`src/rtl/arith_pkg.sv`:
```
// Shared definitions for the arithmetic-unit command path: ALU function codes,
// issuer FSM state encoding and a small decode helper.
package arith_pkg;

    // Function codes understood by the arithmetic unit
    localparam logic [1:0] FUN_ADD = 2'b00;
    localparam logic [1:0] FUN_SUB = 2'b01;
    localparam logic [1:0] FUN_MUL = 2'b10;
    localparam logic [1:0] FUN_DIV = 2'b11;

    // Issuer FSM states
    typedef enum logic [1:0] {
        IDLE  = 2'd0,
        ISSUE = 2'd1,
        WAIT  = 2'd2,
        RESP  = 2'd3
    } issuer_state_e;

    // A divide with a zero divisor never reaches the arithmetic unit
    function automatic logic is_div_by_zero(input logic [1:0] fun, input logic b_is_zero);
        return (fun == FUN_DIV) && b_is_zero;
    endfunction

endpackage

```
`src/rtl/arith_cmd_issuer.sv`:
```
// Initiator for the arithmetic unit. Takes one ALU command at a time over a
// valid/ready port, drives a single-cycle enable with registered operands,
// waits out the unit's result latency, and hands the captured result back
// over a valid/ready response port. Divide-by-zero is answered locally.
module arith_cmd_issuer
    import arith_pkg::*;
#(
    parameter int IN_WIDTH  = 8,
    parameter int OUT_WIDTH = 16,
    parameter int LAT       = 1
) (
    input  logic                 clk,
    input  logic                 RST,

    // command port
    input  logic                 cmd_valid,
    output logic                 cmd_ready,
    input  logic [IN_WIDTH-1:0]  cmd_a,
    input  logic [IN_WIDTH-1:0]  cmd_b,
    input  logic [1:0]           cmd_fun,

    // response port
    output logic                 rsp_valid,
    input  logic                 rsp_ready,
    output logic [OUT_WIDTH-1:0] rsp_result,
    output logic                 rsp_carry,
    output logic                 rsp_err,

    // arithmetic unit side
    output logic [IN_WIDTH-1:0]  A,
    output logic [IN_WIDTH-1:0]  B,
    output logic [1:0]           ALU_FUN,
    output logic                 Arith_Enable,
    input  logic [OUT_WIDTH-1:0] Arith_OUT,
    input  logic                 Carry_OUT,
    input  logic                 Arith_Flag
);

    // Wait counter spans 0..LAT-1; sized for LAT+1 values so LAT=1 still gets one bit
    localparam int              CNT_W    = $clog2(LAT + 1);
    localparam logic [CNT_W-1:0] CNT_INIT = CNT_W'(LAT - 1);

    issuer_state_e          state, state_nxt;
    logic [CNT_W-1:0]       cnt, cnt_nxt;
    logic [IN_WIDTH-1:0]    a_nxt, b_nxt;
    logic [1:0]             fun_nxt;
    logic                   enable_nxt;
    logic                   rsp_valid_nxt;
    logic [OUT_WIDTH-1:0]   rsp_result_nxt;
    logic                   rsp_carry_nxt;
    logic                   rsp_err_nxt;
    logic                   accept;
    logic                   div_zero;

    // Ready when idle, or when the held response is being popped this edge.
    // Held low while reset is asserted so every output reads 0 during reset.
    assign cmd_ready = ~RST & ((state == IDLE) | ((state == RESP) & rsp_ready));
    assign accept    = cmd_valid & cmd_ready;
    assign div_zero  = is_div_by_zero(cmd_fun, (cmd_b == '0));

    // Next-state and next-register-value decode
    always_comb begin
        state_nxt      = state;
        cnt_nxt        = cnt;
        a_nxt          = A;
        b_nxt          = B;
        fun_nxt        = ALU_FUN;
        enable_nxt     = 1'b0;
        rsp_valid_nxt  = rsp_valid;
        rsp_result_nxt = rsp_result;
        rsp_carry_nxt  = rsp_carry;
        rsp_err_nxt    = rsp_err;

        case (state)
            IDLE: begin
                // only an accept (handled below) leaves IDLE
            end
            ISSUE: begin
                cnt_nxt   = CNT_INIT;
                state_nxt = WAIT;
            end
            WAIT: begin
                if (cnt == '0) begin
                    rsp_result_nxt = Arith_OUT;
                    rsp_carry_nxt  = Carry_OUT;
                    rsp_err_nxt    = ~Arith_Flag;
                    rsp_valid_nxt  = 1'b1;
                    a_nxt          = '0;
                    b_nxt          = '0;
                    fun_nxt        = '0;
                    state_nxt      = RESP;
                end else begin
                    cnt_nxt = cnt - CNT_W'(1);
                end
            end
            RESP: begin
                if (rsp_ready) begin
                    rsp_valid_nxt = 1'b0;
                    state_nxt     = IDLE;
                end
            end
            default: begin
                state_nxt = IDLE;
            end
        endcase

        // Accept is only possible in IDLE or on the RESP pop edge, so it
        // overrides whatever the state decode above chose.
        if (accept) begin
            if (div_zero) begin
                rsp_result_nxt = '1;
                rsp_carry_nxt  = 1'b1;
                rsp_err_nxt    = 1'b1;
                rsp_valid_nxt  = 1'b1;
                a_nxt          = '0;
                b_nxt          = '0;
                fun_nxt        = '0;
                state_nxt      = RESP;
            end else begin
                a_nxt         = cmd_a;
                b_nxt         = cmd_b;
                fun_nxt       = cmd_fun;
                enable_nxt    = 1'b1;
                rsp_valid_nxt = 1'b0;
                state_nxt     = ISSUE;
            end
        end
    end

    // FSM, wait counter, ALU drive and response registers
    always_ff @(posedge clk or posedge RST) begin
        if (RST) begin
            state        <= IDLE;
            cnt          <= '0;
            A            <= '0;
            B            <= '0;
            ALU_FUN      <= '0;
            Arith_Enable <= 1'b0;
            rsp_valid    <= 1'b0;
            rsp_result   <= '0;
            rsp_carry    <= 1'b0;
            rsp_err      <= 1'b0;
        end else begin
            state        <= state_nxt;
            cnt          <= cnt_nxt;
            A            <= a_nxt;
            B            <= b_nxt;
            ALU_FUN      <= fun_nxt;
            Arith_Enable <= enable_nxt;
            rsp_valid    <= rsp_valid_nxt;
            rsp_result   <= rsp_result_nxt;
            rsp_carry    <= rsp_carry_nxt;
            rsp_err      <= rsp_err_nxt;
        end
    end

endmodule

```
`config.mk`:
```
export PLATFORM = ihp-sg13g2
export DESIGN_NAME = arith_cmd_issuer
export DESIGN_NICKNAME = d
export VERILOG_FILES = /design/src/rtl/arith_pkg.sv /design/src/rtl/arith_cmd_issuer.sv
export SDC_FILE = /design/constraint.sdc
export NUM_CORES = 1
export LEC_CHECK = 0
export BUFFER_PORTS_ARGS = -buffer_cell sg13g2_buf_2
export CAP_MARGIN = 0
export CORE_AREA = 20 20 84 134
export DETAILED_ROUTE_END_ITERATION = 6
export DIE_AREA = 0 0 104 154
export GPL_ROUTABILITY_DRIVEN = 1
export GPL_TIMING_DRIVEN = 0
export PLACE_DENSITY = 0.81
export SYNTH_ARGS = -nofsm -noshare
export SYNTH_HDL_FRONTEND = slang
export SYNTH_SLANG_ARGS = --single-unit
export TNS_END_PERCENT = 100
```
`constraint.sdc`:
```
create_clock -name clk -period 1.6 [get_ports clk]
set_input_delay 0.32 -clock clk [delete_from_list [all_inputs] [get_ports clk]]
set_output_delay 0.32 -clock clk [all_outputs]
set_load 0.01 [all_outputs]
```
`ihp-sg13g2_excerpts/config.mk`:
```
# From ihp-sg13g2/config.mk (excerpt)
# The design's config.mk overrides what is set with ?=.
export DONT_USE_CELLS += \
sg13g2_lgcp_1 \
sg13g2_sighold \
sg13g2_slgcp_1 \
sg13g2_dfrbp_2
export MIN_ROUTING_LAYER    ?= Metal2
export MAX_ROUTING_LAYER    ?= Metal5
```
`ihp-sg13g2_excerpts/tech.lef`:
```
# From ihp-sg13g2/lef/sg13g2_tech.lef (excerpt)
LAYER Metal2
  TYPE ROUTING ;
  DIRECTION VERTICAL ;
  PITCH 0.48 ;
  WIDTH 0.20 ;
END Metal2
LAYER Metal3
  TYPE ROUTING ;
  DIRECTION HORIZONTAL ;
  PITCH 0.42 ;
  WIDTH 0.20 ;
END Metal3
LAYER Metal4
  TYPE ROUTING ;
  DIRECTION VERTICAL ;
  PITCH 0.48 ;
  WIDTH 0.20 ;
END Metal4
LAYER Metal5
  TYPE ROUTING ;
  DIRECTION HORIZONTAL ;
  PITCH 0.42 ;
  WIDTH 0.20 ;
END Metal5
# From ihp-sg13g2/lef/sg13g2_stdcell.lef (excerpt)
SITE CoreSite
  CLASS CORE ;
  SIZE 0.48 BY 3.78 ;
END CoreSite
```
`ihp-sg13g2_excerpts/setRC.tcl`:
```
# From ihp-sg13g2/setRC.tcl (excerpt)
# kohm/um and pF/um, for estimates until the routed wires are extracted.
set_layer_rc -layer Metal2 -resistance 2.53519E-03 -capacitance 1.69121E-04
set_layer_rc -layer Metal3 -resistance 1.54329E-03 -capacitance 1.82832E-04
set_layer_rc -layer Metal4 -resistance 6.31424E-04 -capacitance 1.66454E-04
set_layer_rc -layer Metal5 -resistance 6.84051E-04 -capacitance 8.57431E-05
set_wire_rc -signal -resistance 2.07259E-03 -capacitance 1.73072E-04
set_wire_rc -clock -resistance 2.48603E-03 -capacitance 1.44812E-04
```
`ihp-sg13g2_excerpts/cells.lib`:
```
/* Parts of the Liberty data used for synthesis and timing (excerpt, values as in the source). It
   holds, for a selection of cell families, the type with the most total area after synthesis of the
   first run. It also covers part of the worst setup path after layout of the first run. Delay
   tables are given for some arcs of that path, cut to the rows and columns near its slews and
   loads. Of an arc's conditions, only those that set its delay on the path are kept. The other
   tables are samples, cut to their first index points. Everything else is left out. */
/* ihp-sg13g2/lib/sg13g2_stdcell_typ_1p20V_25C.lib */
library (sg13g2_stdcell_typ_1p20V_25C) {
  delay_model : table_lookup;
  capacitive_load_unit (1,pf);
  leakage_power_unit : "1pW";
  time_unit : "1ns";
  voltage_unit : "1V";
  nom_temperature : 25;
  nom_voltage : 1.2;
  operating_conditions (sg13g2_stdcell_typ_1p20V_25C) {
    process : 1;
    temperature : 25;
    voltage : 1.2;
  }
  power_lut_template (POWER_7x7ds1) {
    variable_1 : input_transition_time;
    variable_2 : total_output_net_capacitance;
  }
  lu_table_template (TIMING_DELAY_7x7ds1) {
    variable_1 : input_net_transition;
    variable_2 : total_output_net_capacitance;
  }
  power_lut_template (passive_POWER_7x1ds1) {
    variable_1 : input_transition_time;
  }
  cell (sg13g2_a21oi_2) {
    area : 14.5152;
    pin (Y) {
      direction : "output";
      function : "!((A1*A2)+B1)";
      max_capacitance : 0.6;
      timing () {
        related_pin : "A2";
        timing_sense : negative_unate;
        timing_type : combinational;
        cell_rise (TIMING_DELAY_7x7ds1) {
          index_1 ("0.174, 0.3294");
          index_2 ("0.001, 0.0468");
          values ( \
            "0.0945351, 0.246691", \
            "0.115043, 0.29586" \
          );
        }
      }
    }
    pin (A1) {
      direction : "input";
      capacitance : 0.00581304;
    }
    pin (A2) {
      direction : "input";
      capacitance : 0.00608028;
    }
    pin (B1) {
      direction : "input";
      capacitance : 0.00564011;
    }
  }
  cell (sg13g2_buf_1) {
    area : 7.2576;
    pin (X) {
      direction : "output";
      function : "A";
      max_capacitance : 0.3;
      timing () {
        related_pin : "A";
        timing_sense : positive_unate;
        timing_type : combinational;
        cell_rise (TIMING_DELAY_7x7ds1) {
          index_1 ("0.0186, 0.0966, 0.174");
          index_2 ("0.0234, 0.039, 0.0648");
          values ( \
            "0.115315, 0.158891, 0.230819", \
            "0.149228, 0.192875, 0.26469", \
            "0.170779, 0.214343, 0.286279" \
          );
        }
      }
    }
    pin (A) {
      direction : "input";
      capacitance : 0.00226339;
    }
  }
  cell (sg13g2_buf_2) {
    area : 9.072;
    pin (X) {
      direction : "output";
      function : "A";
      max_capacitance : 0.6;
      timing () {
        related_pin : "A";
        timing_sense : positive_unate;
        timing_type : combinational;
        cell_rise (TIMING_DELAY_7x7ds1) {
          index_1 ("0.0186, 0.0966");
          index_2 ("0.0468, 0.078");
          values ( \
            "0.126202, 0.169967", \
            "0.164723, 0.20844" \
          );
        }
      }
    }
    pin (A) {
      direction : "input";
      capacitance : 0.00261926;
    }
  }
  cell (sg13g2_buf_4) {
    area : 14.5152;
    pin (X) {
      direction : "output";
      function : "A";
      max_capacitance : 1.2;
      timing () {
        related_pin : "A";
        timing_sense : positive_unate;
        timing_type : combinational;
        cell_rise (TIMING_DELAY_7x7ds1) {
          index_1 ("0.0186, 0.0966, 0.174");
          index_2 ("0.001, 0.0936, 0.156");
          values ( \
            "0.0708627, 0.146472, 0.190494", \
            "0.112562, 0.189354, 0.233147", \
            "0.142069, 0.221334, 0.264958" \
          );
        }
      }
    }
    pin (A) {
      direction : "input";
      capacitance : 0.00370215;
    }
  }
  cell (sg13g2_buf_8) {
    area : 23.5872;
    cell_leakage_power : 692.69;
    pin (X) {
      direction : "output";
      function : "A";
      max_capacitance : 2.4;
    }
    pin (A) {
      direction : "input";
      capacitance : 0.00856578;
    }
  }
  cell (sg13g2_dfrbpq_1) {
    area : 48.9888;
    cell_leakage_power : 510.516;
    pin (Q) {
      direction : "output";
      function : "IQ";
      max_capacitance : 0.3;
      timing () {
        related_pin : "CLK";
        timing_sense : non_unate;
        timing_type : rising_edge;
        cell_rise (TIMING_DELAY_7x7ds1) {
          index_1 ("0.0186, 0.0966");
          index_2 ("0.001, 0.0234, 0.039, 0.0648");
          values ( \
            "0.156312, 0.221556, 0.264872, 0.336742", \
            "0.193883, 0.259702, 0.303134, 0.374646" \
          );
        }
      }
    }
    pin (CLK) {
      direction : "input";
      capacitance : 0.00276968;
      internal_power () {
        rise_power (passive_POWER_7x1ds1) {
          index_1 ("0.0186, 0.0966, 0.174");
          values ( \
            "0.0110468, 0.0106605, 0.0106869" \
          );
        }
      }
    }
    pin (D) {
      direction : "input";
      capacitance : 0.00141962;
    }
    pin (RESET_B) {
      direction : "input";
      capacitance : 0.00508666;
    }
    ff (IQ,IQN) {
      clear : "RESET_B'";
      clocked_on : "CLK";
      next_state : "D";
    }
  }
  cell (sg13g2_nand2_1) {
    area : 7.2576;
    cell_leakage_power : 81.2456;
    pin (Y) {
      direction : "output";
      function : "!(A*B)";
      max_capacitance : 0.3;
      timing () {
        related_pin : "B";
        timing_sense : negative_unate;
        timing_type : combinational;
        cell_fall (TIMING_DELAY_7x7ds1) {
          index_1 ("0.174, 0.3294");
          index_2 ("0.001, 0.0234");
          values ( \
            "0.0739712, 0.196359", \
            "0.0923331, 0.247586" \
          );
        }
      }
      internal_power () {
        related_pin : "B";
        rise_power (POWER_7x7ds1) {
          index_1 ("0.0186, 0.0966");
          index_2 ("0.001, 0.0234, 0.039");
          values ( \
            "0.00191815, 0.00206323, 0.00203896", \
            "0.00176814, 0.00192937, 0.00193448" \
          );
        }
      }
    }
    pin (A) {
      direction : "input";
      capacitance : 0.00288593;
    }
    pin (B) {
      direction : "input";
      capacitance : 0.00297812;
    }
  }
  cell (sg13g2_o21ai_1) {
    area : 9.072;
    cell_leakage_power : 126.64;
    pin (Y) {
      direction : "output";
      function : "!((A1+A2)*B1)";
      max_capacitance : 0.3;
      timing () {
        related_pin : "B1";
        timing_sense : negative_unate;
        timing_type : combinational;
        when : "(!A1 * A2)";
        cell_rise (TIMING_DELAY_7x7ds1) {
          index_1 ("0.0186, 0.0966");
          index_2 ("0.001, 0.0234, 0.039");
          values ( \
            "0.0262113, 0.103863, 0.156151", \
            "0.049992, 0.147256, 0.200681" \
          );
        }
      }
    }
    pin (A1) {
      direction : "input";
      capacitance : 0.00337155;
    }
    pin (A2) {
      direction : "input";
      capacitance : 0.0033406;
    }
    pin (B1) {
      direction : "input";
      capacitance : 0.00320963;
    }
  }
}
```
# The excerpt's cells in the synthesized netlist of the first run

Cells by type:

| library cell                  | count | area of all instances (um^2) |
|---|---|---|
| dfrbpq_1                      | 40    | 1,959.6 |
| nand2_1                       | 64    | 464.5 |
| o21ai_1                       | 19    | 172.4 |
| buf_8                         | 2     | 47.2 |
| buf_4                         | 3     | 43.5 |
| buf_1                         | 5     | 36.3 |
| buf_2                         | 2     | 18.1 |
| a21oi_2                       | 1     | 14.5 |
| types not in the excerpt (12) | 49    | 449.9 |
| all cells                     | 185   | 3,206.0 |

# Worst setup path after layout of the first run, arc by arc

Loads are pin plus wire capacitance. Wire resistance can move a delay away from a plain table lookup.

Kind: register to register
Clock arrival at the launching flip-flop: 0.2188 ns

Arcs:

| library cell | pins     | edge in and out | input wire delay (ns) | input slew (ns) | load capacitance (pF) | arc delay (ns) |
|---|---|---|---|---|---|---|
| dfrbpq_1     | CLK -> Q | rise -> rise    | 0.0000                | 0.0395          | 0.0245                | 0.2347 |
| nand3_1      | A -> Y   | rise -> fall    | 0.0001                | 0.1052          | 0.0204                | 0.2005 |
| a21oi_2      | A2 -> Y  | fall -> rise    | 0.0003                | 0.1926          | 0.0171                | 0.1517 |
| buf_4        | A -> X   | rise -> rise    | 0.0001                | 0.1073          | 0.0141                | 0.1275 |
| buf_2        | A -> X   | rise -> rise    | 0.0000                | 0.0346          | 0.0538                | 0.1434 |
| buf_8        | A -> X   | rise -> rise    | 0.0005                | 0.1160          | 0.0153                | 0.1055 |
| buf_1        | A -> X   | rise -> rise    | 0.0002                | 0.0257          | 0.0426                | 0.1715 |
| nand2_1      | B -> Y   | rise -> fall    | 0.0008                | 0.1783          | 0.0053                | 0.0980 |
| o21ai_1      | B1 -> Y  | fall -> rise    | 0.0000                | 0.0587          | 0.0028                | 0.0454 |

Arrival: 1.4991 ns
Data required time: 1.6942 ns
Path slack: 0.1951 ns

==> summary.txt, run 1 <==
Setup path
  • Type of the worst setup path: reg -> reg
  • Startpoint types: register
  • CP Max Fanout: 8
  • Highest-delay cell along the critical path: dfrbpq_1
  • CP endpoint kind: register
  • Slowest stage delay, CP: 0.23 ns
  • Worst-path cell chain: nand3_1, a21oi_2, buf_4, buf_2, buf_8, buf_1, nand2_1, o21ai_1
  • Buf/Inv on CP: 4
  • Worst R2R Setup Slack: 0.20 ns
  • Crit path DAT: 1.50 ns
  • CP Data Required Time: between 1.5 and 2 ns
  • Delay-heaviest family, CP: buffers and inverters

Synthesis
  • Post-synth top area share: 0.6112
  • Sequential area share after synthesis: 0.6112
  • Top_reg_cell synth: dfrbpq_1
  • Distinct cells, synth: 20
  • Top post-synthesis cells by count: nand2_1, dfrbpq_1, nand3_1
  • Largest area contributor in the netlist: dfrbpq_1
  • Yosys warning count: 1
  • Post-synthesis average cell area: ~17 µm²
  • Synth Instances: between 150 and 200
  • Cell Area, Synth: ~3200 µm²
  • Post-Synthesis Net Count: 225
  • Seq cells post-synth: 40
  • Most numerous cell in the Yosys netlist: nand2_1
  • Area contributors post-synth: dfrbpq_1, nand2_1, nand3_1

GRT
  • Global-route wire length before repair: between 10000 and 15000 µm
  • Initial antenna violation count: 0
  • Total Routing Usage GR: 0.06993
  • Largest net degree at the start of global routing: 9
  • Vias in the first global route: between 1500 and 2000
  • Grt ovf: 0

Power
  • Internal power: ~2600 µW
  • Clock power share: 0.120
  • Final Power: 3493 µW
  • Reg power frac: 0.586
  • Sw frac: 0.2593
  • Pwr Density: 834.8 nW/µm²
  • P_sw: 905.6 µW
  • Comb power frac: 0.295
  • Worst VDD drop: between 0.015 and 0.02 V
  • Static Leak: between 0.15 and 0.2 µW

CTS
  • Worst-path clk slew: 0.04 ns
  • TritonCTS clock tree: built
  • CTS Buf Count: 9
  • Post-CTS sizing: 0
  • CTS Hold Buffers Added: 0
  • Clock Latency Late Sink: between 0.2 and 0.25 ns
  • Sink Count: 40
  • H-tree level count: 3
  • Root Driver: buf_4
  • Clock buffer depth: 2
  • Post-CTS setup buffers: 0

Timing
  • Final setup TNS: 0 ns
  • Minimum clock period: ~1.4 ns
  • Fin. Hold Viols: 0
  • Slew headroom: 0.8998
  • Final setup fails: 0
  • Final Cycle Share: 0.8781
  • Slew Limit Fails: 0
  • RSZ-0062 raised after global routing: false
  • Worst Skew: ~0.0019 ns
  • FMAX: 0.7118 GHz
  • Hold WS: approximately 0.26 ns
  • Tightest Pin Transition: around 0.25 ns
  • Max-fanout violation count: 0

Floorplan
  • Initial Utilization: 0.4581
  • CORE AREA: 6998 µm²
  • Die Area: 16020 µm²
  • Top Ports: slightly below 80
  • Die X: approximately 100 µm
  • Die Ht: approximately 150 µm
  • Core Rows: 29
  • Tap cells: 0

Layout
  • Design area: 4184 µm²
  • Area added between synthesis and finish: 30.50%
  • Fin nets: around 330
  • Layout cell share with drive strength beyond 1: 0.3368
  • ANT cells: 0

Placed design
  • Area after DPL: between 4000 and 5000 µm²
  • IO buf count: 78
  • Gp weighted congestion: just over 0.5
  • Post-DP HPWL: 6395 µm

Drt
  • Detail Route Antenna Nets: 0
  • Detailed router's first-iteration violation count: a little under 100
  • Detailed Routing Iterations Pass 1: 4
  • WL/cell: around 27 µm
  • Overall routed net length: approximately 7700 µm
  • Vias per cell: between 5 and 6
  • Post-route DRC: 0
  • Via count: about 1600

Run status
  • Status: finished, final reports clean

Worst hold path
  • Type of the worst min-delay path: in -> reg

Job
  • Max Cap Viol: 0
-- worst reg2reg max path: stages (launching register included) --
cell	delay, ns
dfrbpq_1	0.23
nand3_1	0.20
a21oi_2	0.15
buf_4	0.13
buf_2	0.14
buf_8	0.11
buf_1	0.17
nand2_1	0.10
o21ai_1	0.05
-- layout make-up --
type / count / area, µm²
buffer: 12 / 145.2
clock buffer: 9 / 130.6
fill: 399 / 2814
inverter: 2 / 10.89
multi-input combinational: 131 / 1090
sequential: 40 / 1960
timing repair buffer: 97 / 847.3
-- routing by layer --
| layer | wire, µm | GRT usage |
|---|---|---|
| Metal2 | 4696 | 0.2085 |
| Metal3 | 2872 | 0.08733 |
| Metal4 | 153 | 0 |
| Metal5 | 0 | 0 |
-- sequential cells by signal, summed over array words and instances (netlist names) --
name	count
rsp_valid	1
rsp_result	16
ALU_FUN	2
A	8
rsp_err	1
rsp_carry	1
B	8
Arith_Enable	1
state	2
-- stage by stage --
stage	util	worst slack [ns]	instances
3_3_place_gp	0.5592	0.03386	263
3_5_place_dp	0.5789	-0.04135	282
6_report	0.5979	0.1951	291
5_1_grt	0.5979	0.1049	291
4_1_cts	0.5976	0.1141	291
2_1_floorplan	-	0.3757	185
-- path summary, 6_finish.rpt --
check                              start  cells after the start             to
worst max-delay path            state[0]                      8           B[0]
worst min-delay path            cmd_a[7]                      3           A[7]
worst max register to register  state[0]                      8           B[0]
worst min register to register      A[6]                      2           A[6]
max in group asynchronous            RST                      4     ALU_FUN[0]
min in group asynchronous            RST                      3  rsp_result[9]
-- power by group through the flow --
stage / combinational (µW) / sequential [µW] / clock (µW)
2_1_floorplan: 453 / 2120 / 0
3_3_place_gp: 968 / 2050 / 0
3_5_place_dp: 1040 / 2060 / 0
5_1_grt: 1150 / 2070 / 464
6_report: 1030 / 2050 / 417
4_1_cts: 1050 / 2050 / 429
-- placed cells by master (no fill, tap or decap), drive strengths merged --
cell,instances
inv,2
nand3,28
nor2,4
a22oi,1
o21ai,19
nand2,64
nand2b,4
nand4,1
nor4,1
and2,1
dfrbpq,40
nor2b,2
buf,118
or2,2
a21oi,4
-- cell families after synthesis --
family | synth area share
flip-flops | 0.6112
AND/OR/NAND/NOR | 0.2700
buffers and inverters | 0.04867
AO/OA/AOI/OAI | 0.07016
Power figures use the tool's default switching activity.
==> run 2: changes to the inputs <==
- ABC_AREA: unset -> 1
==> summary.txt, run 2 <==
CTS
  • H-tree level count: 3
  • Root Driver: buf_4
  • Sink Count: 40
  • Post-CTS setup buffers: 0
  • CTS Buf Count: 9
  • Clock buffer depth: 2
  • Post-CTS sizing: 2
  • Worst-path clk slew: ~0.04 ns
  • TritonCTS clock tree: built
  • CTS Hold Buffers Added: 0
  • Clock Latency Late Sink: approximately 0.22 ns

Setup path
  • CP Data Required Time: 1.70 ns
  • Type of the worst setup path: in -> reg
  • CP endpoint kind: register
  • Startpoint types: input pin
  • Reg2Reg Launch Point: state[1]
  • Highest-delay cell along the critical path: buf_4
  • Crit path DAT: roughly 1.5 ns
  • CP Max Fanout: 8
  • Slowest stage delay, CP: ~0.19 ns
  • R2R cell count: 9
  • Worst R2R Setup Slack: around 0.27 ns
  • RR Endpoint: rsp_result[9]
  • Worst-path cell chain: buf_2, inv_2, buf_1, buf_4, nand2_2, nor2b_2, nand2b_1, buf_4, buf_1, buf_4, buf_1, nand3_1

Drt
  • Detail Route Antenna Nets: 0
  • WL/cell: about 24 µm
  • Overall routed net length: roughly 7000 µm
  • Detailed Routing Iterations Pass 1: 4
  • Vias per cell: 5.171
  • Post-route DRC: 0
  • Detailed router's first-iteration violation count: 49
  • Via count: between 1500 and 2000

Synthesis
  • Yosys warning count: 1
  • Seq cells post-synth: 40
  • Synth Instances: approximately 190
  • Post-synth top area share: 0.6136
  • Top post-synthesis cells by count: nand2_1, dfrbpq_1, nand3_1
  • Post-Synthesis Net Count: roughly 230
  • Top_reg_cell synth: dfrbpq_1
  • Sequential area share after synthesis: 0.6136
  • Most numerous cell in the Yosys netlist: nand2_1
  • Cell Area, Synth: between 3000 and 4000 µm²
  • Post-synthesis average cell area: between 15 and 20 µm²
  • Area contributors post-synth: dfrbpq_1, nand2_1, nand3_1
  • Largest area contributor in the netlist: dfrbpq_1
  • Distinct cells, synth: 20

Layout
  • Layout cell share with drive strength beyond 1: 0.3925
  • Largest registers: rsp_result (16), A (8), B (8)
  • Area added between synthesis and finish: 30.51%
  • Most flop-heavy register: rsp_result
  • ANT cells: 0
  • Commonest non-fill, non-tap cell in the layout: buf_2
  • Post-layout util: 0.5955
  • Register area: 1960 µm²
  • Most frequent cells in the layout: buf_2, nand2_1, dfrbpq_1
  • Number of flip-flops in the largest register: 16
  • Fin nets: around 340
  • Fill cells: 390
  • Area of the multi-input gates: between 1000 and 1500 µm²

Placed design
  • Worst slack, placed: -0.3162 ns
  • Gp weighted congestion: ~0.53
  • Post-DP HPWL: approximately 6000 µm
  • IO buf count: 78

Timing
  • Slew Limit Fails: 0
  • Slew headroom: 0.9089
  • Final setup margin: 0.1549 ns
  • Worst Skew: about 0.0026 ns
  • Hold WS: 0.2679 ns
  • FMAX: approximately 0.69 GHz
  • Final setup fails: 0
  • Fin. Hold Viols: 0
  • Final setup TNS: 0 ns
  • Max-fanout violation count: 0
  • Final Cycle Share: 0.9032
  • Minimum clock period: 1.445 ns
  • Tightest Pin Transition: about 0.23 ns
  • RSZ-0062 raised after global routing: false

Power
  • Final Power: between 3000 and 4000 µW
  • Pwr Density: about 880 nW/µm²
  • Static Leak: 0.2003 µW
  • Worst VDD drop: approximately 0.0092 V

Floorplan
  • Top Ports: a little under 80
  • Tap cells: 0
  • CORE AREA: roughly 7000 µm²
  • Core Rows: 29
  • Die Ht: ~150 µm
  • Die X: 104 µm
  • Die Area: between 15000 and 20000 µm²
  • Initial Utilization: 0.4563

Run status
  • Status: finished, final reports clean

GRT
  • Vias in the first global route: 1550
  • Largest net degree at the start of global routing: 9
  • Total Routing Usage GR: 0.06319
  • Global-route wire length before repair: around 10000 µm
  • Initial antenna violation count: 0
  • Grt ovf: 0

Worst hold path
  • Hold wc startpoint: cmd_a[6]
  • Hold Path Stages: 3
  • Type of the worst min-delay path: in -> reg
  • Hold Path Sink: A[6]

Job
  • Max Cap Viol: 0
==> run 2: cell types whose count changed after synthesis, moves of 2 or more <==
cell,change
nor2b_1,-2
buf_1,-4
nand3_1,-6
nor2_1,-2
a21oi_1,-2
inv_1,+19
nand2_1,-8
nand2_2,+12
inv_2,+2
nand2b_1,-2
==> run 2: final cells by class <==
type,instances,share of cell area
sequential,40,0.4702
clock buffer,9,0.03135
multi-input combinational,119,0.2429
timing repair buffer,95,0.2020
inverter,23,0.03135
buffer,7,0.02220
==> run 2: how the worst max path moves through the flow <==
stage	slack, ns	cells after the start	to	startpoint
5_1_grt	0.06	12	rsp_result[7]	RST
3_3_place_gp	0.07	8	B[2]	RST
2_1_floorplan	0.36	7	rsp_result[10]	RST
6_report	0.15	12	rsp_result[9]	RST
3_5_place_dp	-0.32	13	B[1]	RST
4_1_cts	0.06	13	B[3]	RST
==> run 2: power breakdown <==
group	internal, µW	switching, µW
clock	206	209
sequential	1960	139
combinational	526	629
total	2690	977
==> run 2: routing by layer <==
layer / up-vias / track usage / wire [µm]
Metal2: 663 / 0.1708 / 3880
Metal3: 17 / 0.09211 / 3053
Metal5: - / 0 / 0
Metal1: 835 / - / -
Metal4: 0 / 0 / 99
==> run 2: cell families after synthesis <==
family / share of synthesized area
flip-flops: 0.6136
AND/OR/NAND/NOR: 0.2631
AO/OA/AOI/OAI: 0.05398
buffers and inverters: 0.06932
==> run 2: worst max-delay path: cells and delay by family <==
kind | cells | cell delay, ns
and+or+nand+nor | 4 | 0.31
buffers and inverters | 8 | 0.93
==> run 2: metrics by stage <==
stage	cells	instance area [µm²]
final	293	4168
after floorplan	189	3195
after CTS	294	4168
after global routing	293	4168
after detailed placement	285	4033
after global placement	267	3903
==> run 3: changes to the inputs <==
- CELL_PAD_IN_SITES_DETAIL_PLACEMENT: unset -> 1
- CELL_PAD_IN_SITES_GLOBAL_PLACEMENT: unset -> 2
- CORE_AREA: 20 20 84 134 -> 20 20 99 161
- DIE_AREA: 0 0 104 154 -> 0 0 119 181
- PLACE_DENSITY: 0.81 -> 0.84
==> summary.txt, run 3 (synthesis results as in run 2) <==
GRT
  • Initial antenna violation count: 0
  • Grt Metal2 use: 0.1439
  • Total Routing Usage GR: 0.05272
  • Grt peak-use layer: Metal2
  • Grt ovf: 0
  • Vias in the first global route: approximately 1700
  • Metal4 Use GR: 0
  • Metal3 usage: 0.07510
  • Largest net degree at the start of global routing: 9
  • Global-route wire length before repair: about 12000 µm

Setup path
  • Startpoint types: register
  • Type of the worst setup path: reg -> reg
  • Reg2Reg Launch Point: state[1]
  • RR Endpoint: A[4]
  • Worst R2R Setup Slack: 0.24 ns
  • CP endpoint kind: register
  • Crit path DAT: 1.46 ns
  • R2R cell count: 9
  • Worst setup path endpoint: A[4]
  • Worst Setup SP: state[1]
  • CP Data Required Time: between 1.5 and 2 ns
  • CP Max Fanout: 8

Run status
  • Status: finished, final reports clean

Floorplan
  • Tap cells: 0
  • Die X: about 120 µm
  • Initial Utilization: 0.2981
  • Core Rows: 36
  • Die Area: ~22000 µm²
  • CORE AREA: between 10000 and 15000 µm²
  • Top Ports: slightly below 80
  • Die Ht: between 150 and 200 µm

CTS
  • TritonCTS clock tree: built
  • Post-CTS sizing: 2
  • Root Driver: buf_4
  • Clock buffer depth: 2
  • Worst-path clk slew: approximately 0.04 ns
  • Clock Latency Late Sink: 0.23 ns
  • Sink Count: 40
  • CTS Buf Count: 9
  • H-tree level count: 3
  • Post-CTS setup buffers: 0
  • CTS Hold Buffers Added: 0

Timing
  • Fin. Hold Viols: 0
  • Hold WS: between 0.2 and 0.3 ns
  • Max-fanout violation count: 0
  • Minimum clock period: ~1.4 ns
  • Final Cycle Share: 0.8505
  • FMAX: between 0.7 and 0.8 GHz
  • Final setup TNS: 0 ns
  • Worst Skew: approximately 0.0025 ns
  • Slew Limit Fails: 0
  • Final setup fails: 0
  • Slew headroom: 0.9047
  • RSZ-0062 raised after global routing: false
  • Tightest Pin Transition: around 0.24 ns

Worst hold path
  • Type of the worst min-delay path: in -> reg
  • Hold wc startpoint: cmd_a[1]

Placed design
  • Post-DP HPWL: ~6600 µm
  • Gp weighted congestion: 0.5381
  • IO buf count: between 70 and 80

Drt
  • Detailed Routing Iterations Pass 1: 3
  • Detail Route Antenna Nets: 0
  • Via count: about 1500
  • Overall routed net length: 7941 µm
  • Vias per cell: 5.195
  • WL/cell: around 27 µm
  • Detailed router's first-iteration violation count: 44
  • Post-route DRC: 0

Layout
  • Area added between synthesis and finish: 30.23%
  • Most frequent cells in the layout: buf_2, nand2_1, dfrbpq_1
  • Post-layout util: 0.3882
  • Layout cell share with drive strength beyond 1: 0.3904
  • ANT cells: 0
  • Largest registers: rsp_result (16), A (8), B (8)
  • Most flop-heavy register: rsp_result
  • Fin nets: 334
  • Commonest non-fill, non-tap cell in the layout: buf_2
  • Number of flip-flops in the largest register: 16

Power
  • Pwr Density: 889.2 nW/µm²
  • Clock power share: 0.117
  • Comb power frac: 0.313
  • Worst VDD drop: between 0.006 and 0.007 V
  • Internal power: between 2000 and 3000 µW
  • Reg power frac: 0.571
  • P_sw: around 1000 µW
  • Static Leak: around 0.4 µW
  • Sw frac: 0.2723

Job
  • Max Cap Viol: 0
run 3: cell types whose count changed in the layout (fill, tap and decap cells not counted):
cell and change:
buf_2 -1
run 3: cell type report:
cell class,count,area (µm²)
fill,792,6554
clock buffer,9,130.6
inverter,23,130.6
timing repair buffer,94,832.8
multi-input combinational,119,1012
buffer,7,92.53
sequential,40,1960
run 3: critical path: stages (launching register included):
cell	delay, ns
dfrbpq_1	0.21
inv_2	0.05
nor2_2	0.05
buf_1	0.17
nor2_2	0.14
buf_2	0.17
buf_8	0.10
buf_1	0.21
nand2_2	0.08
o21ai_1	0.05
run 3: power groups by stage:
stage	Clock, µW	Sequential (µW)	Combinational, µW
2_1_floorplan	0	2190	535
3_3_place_gp	0	2120	1110
3_5_place_dp	0	2130	1190
4_1_cts	445	2120	1200
5_1_grt	478	2140	1310
6_report	431	2110	1160
run 3: worst min-delay path by stage:
stage / end / slack [ns] / cells past startpoint
after floorplan: ALU_FUN[0] / 0.29 / 2
after global placement: B[5] / 0.28 / 2
after detailed placement: A[0] / 0.28 / 2
after CTS: A[6] / 0.26 / 3
after global routing: A[3] / 0.25 / 3
final: A[1] / 0.26 / 3
run 3: routing by layer:
metal	wire length [µm]	up-vias
Metal1	-	836
Metal2	4626	679
Metal3	3309	2
Metal4	6	0
Metal5	0	-
run 3: metrics by stage:
stage               setup WS (ns)  total power [µW]  instances  instance area, µm²
finish                     0.2391              3698        292                4159
global route              0.07498              3937        292                4159
CTS                       0.04084              3761        293                4160
detailed placement        -0.3390              3323        284                4026
global placement          0.03709              3227        267                3903
floorplan                  0.3572              2725        189                3195
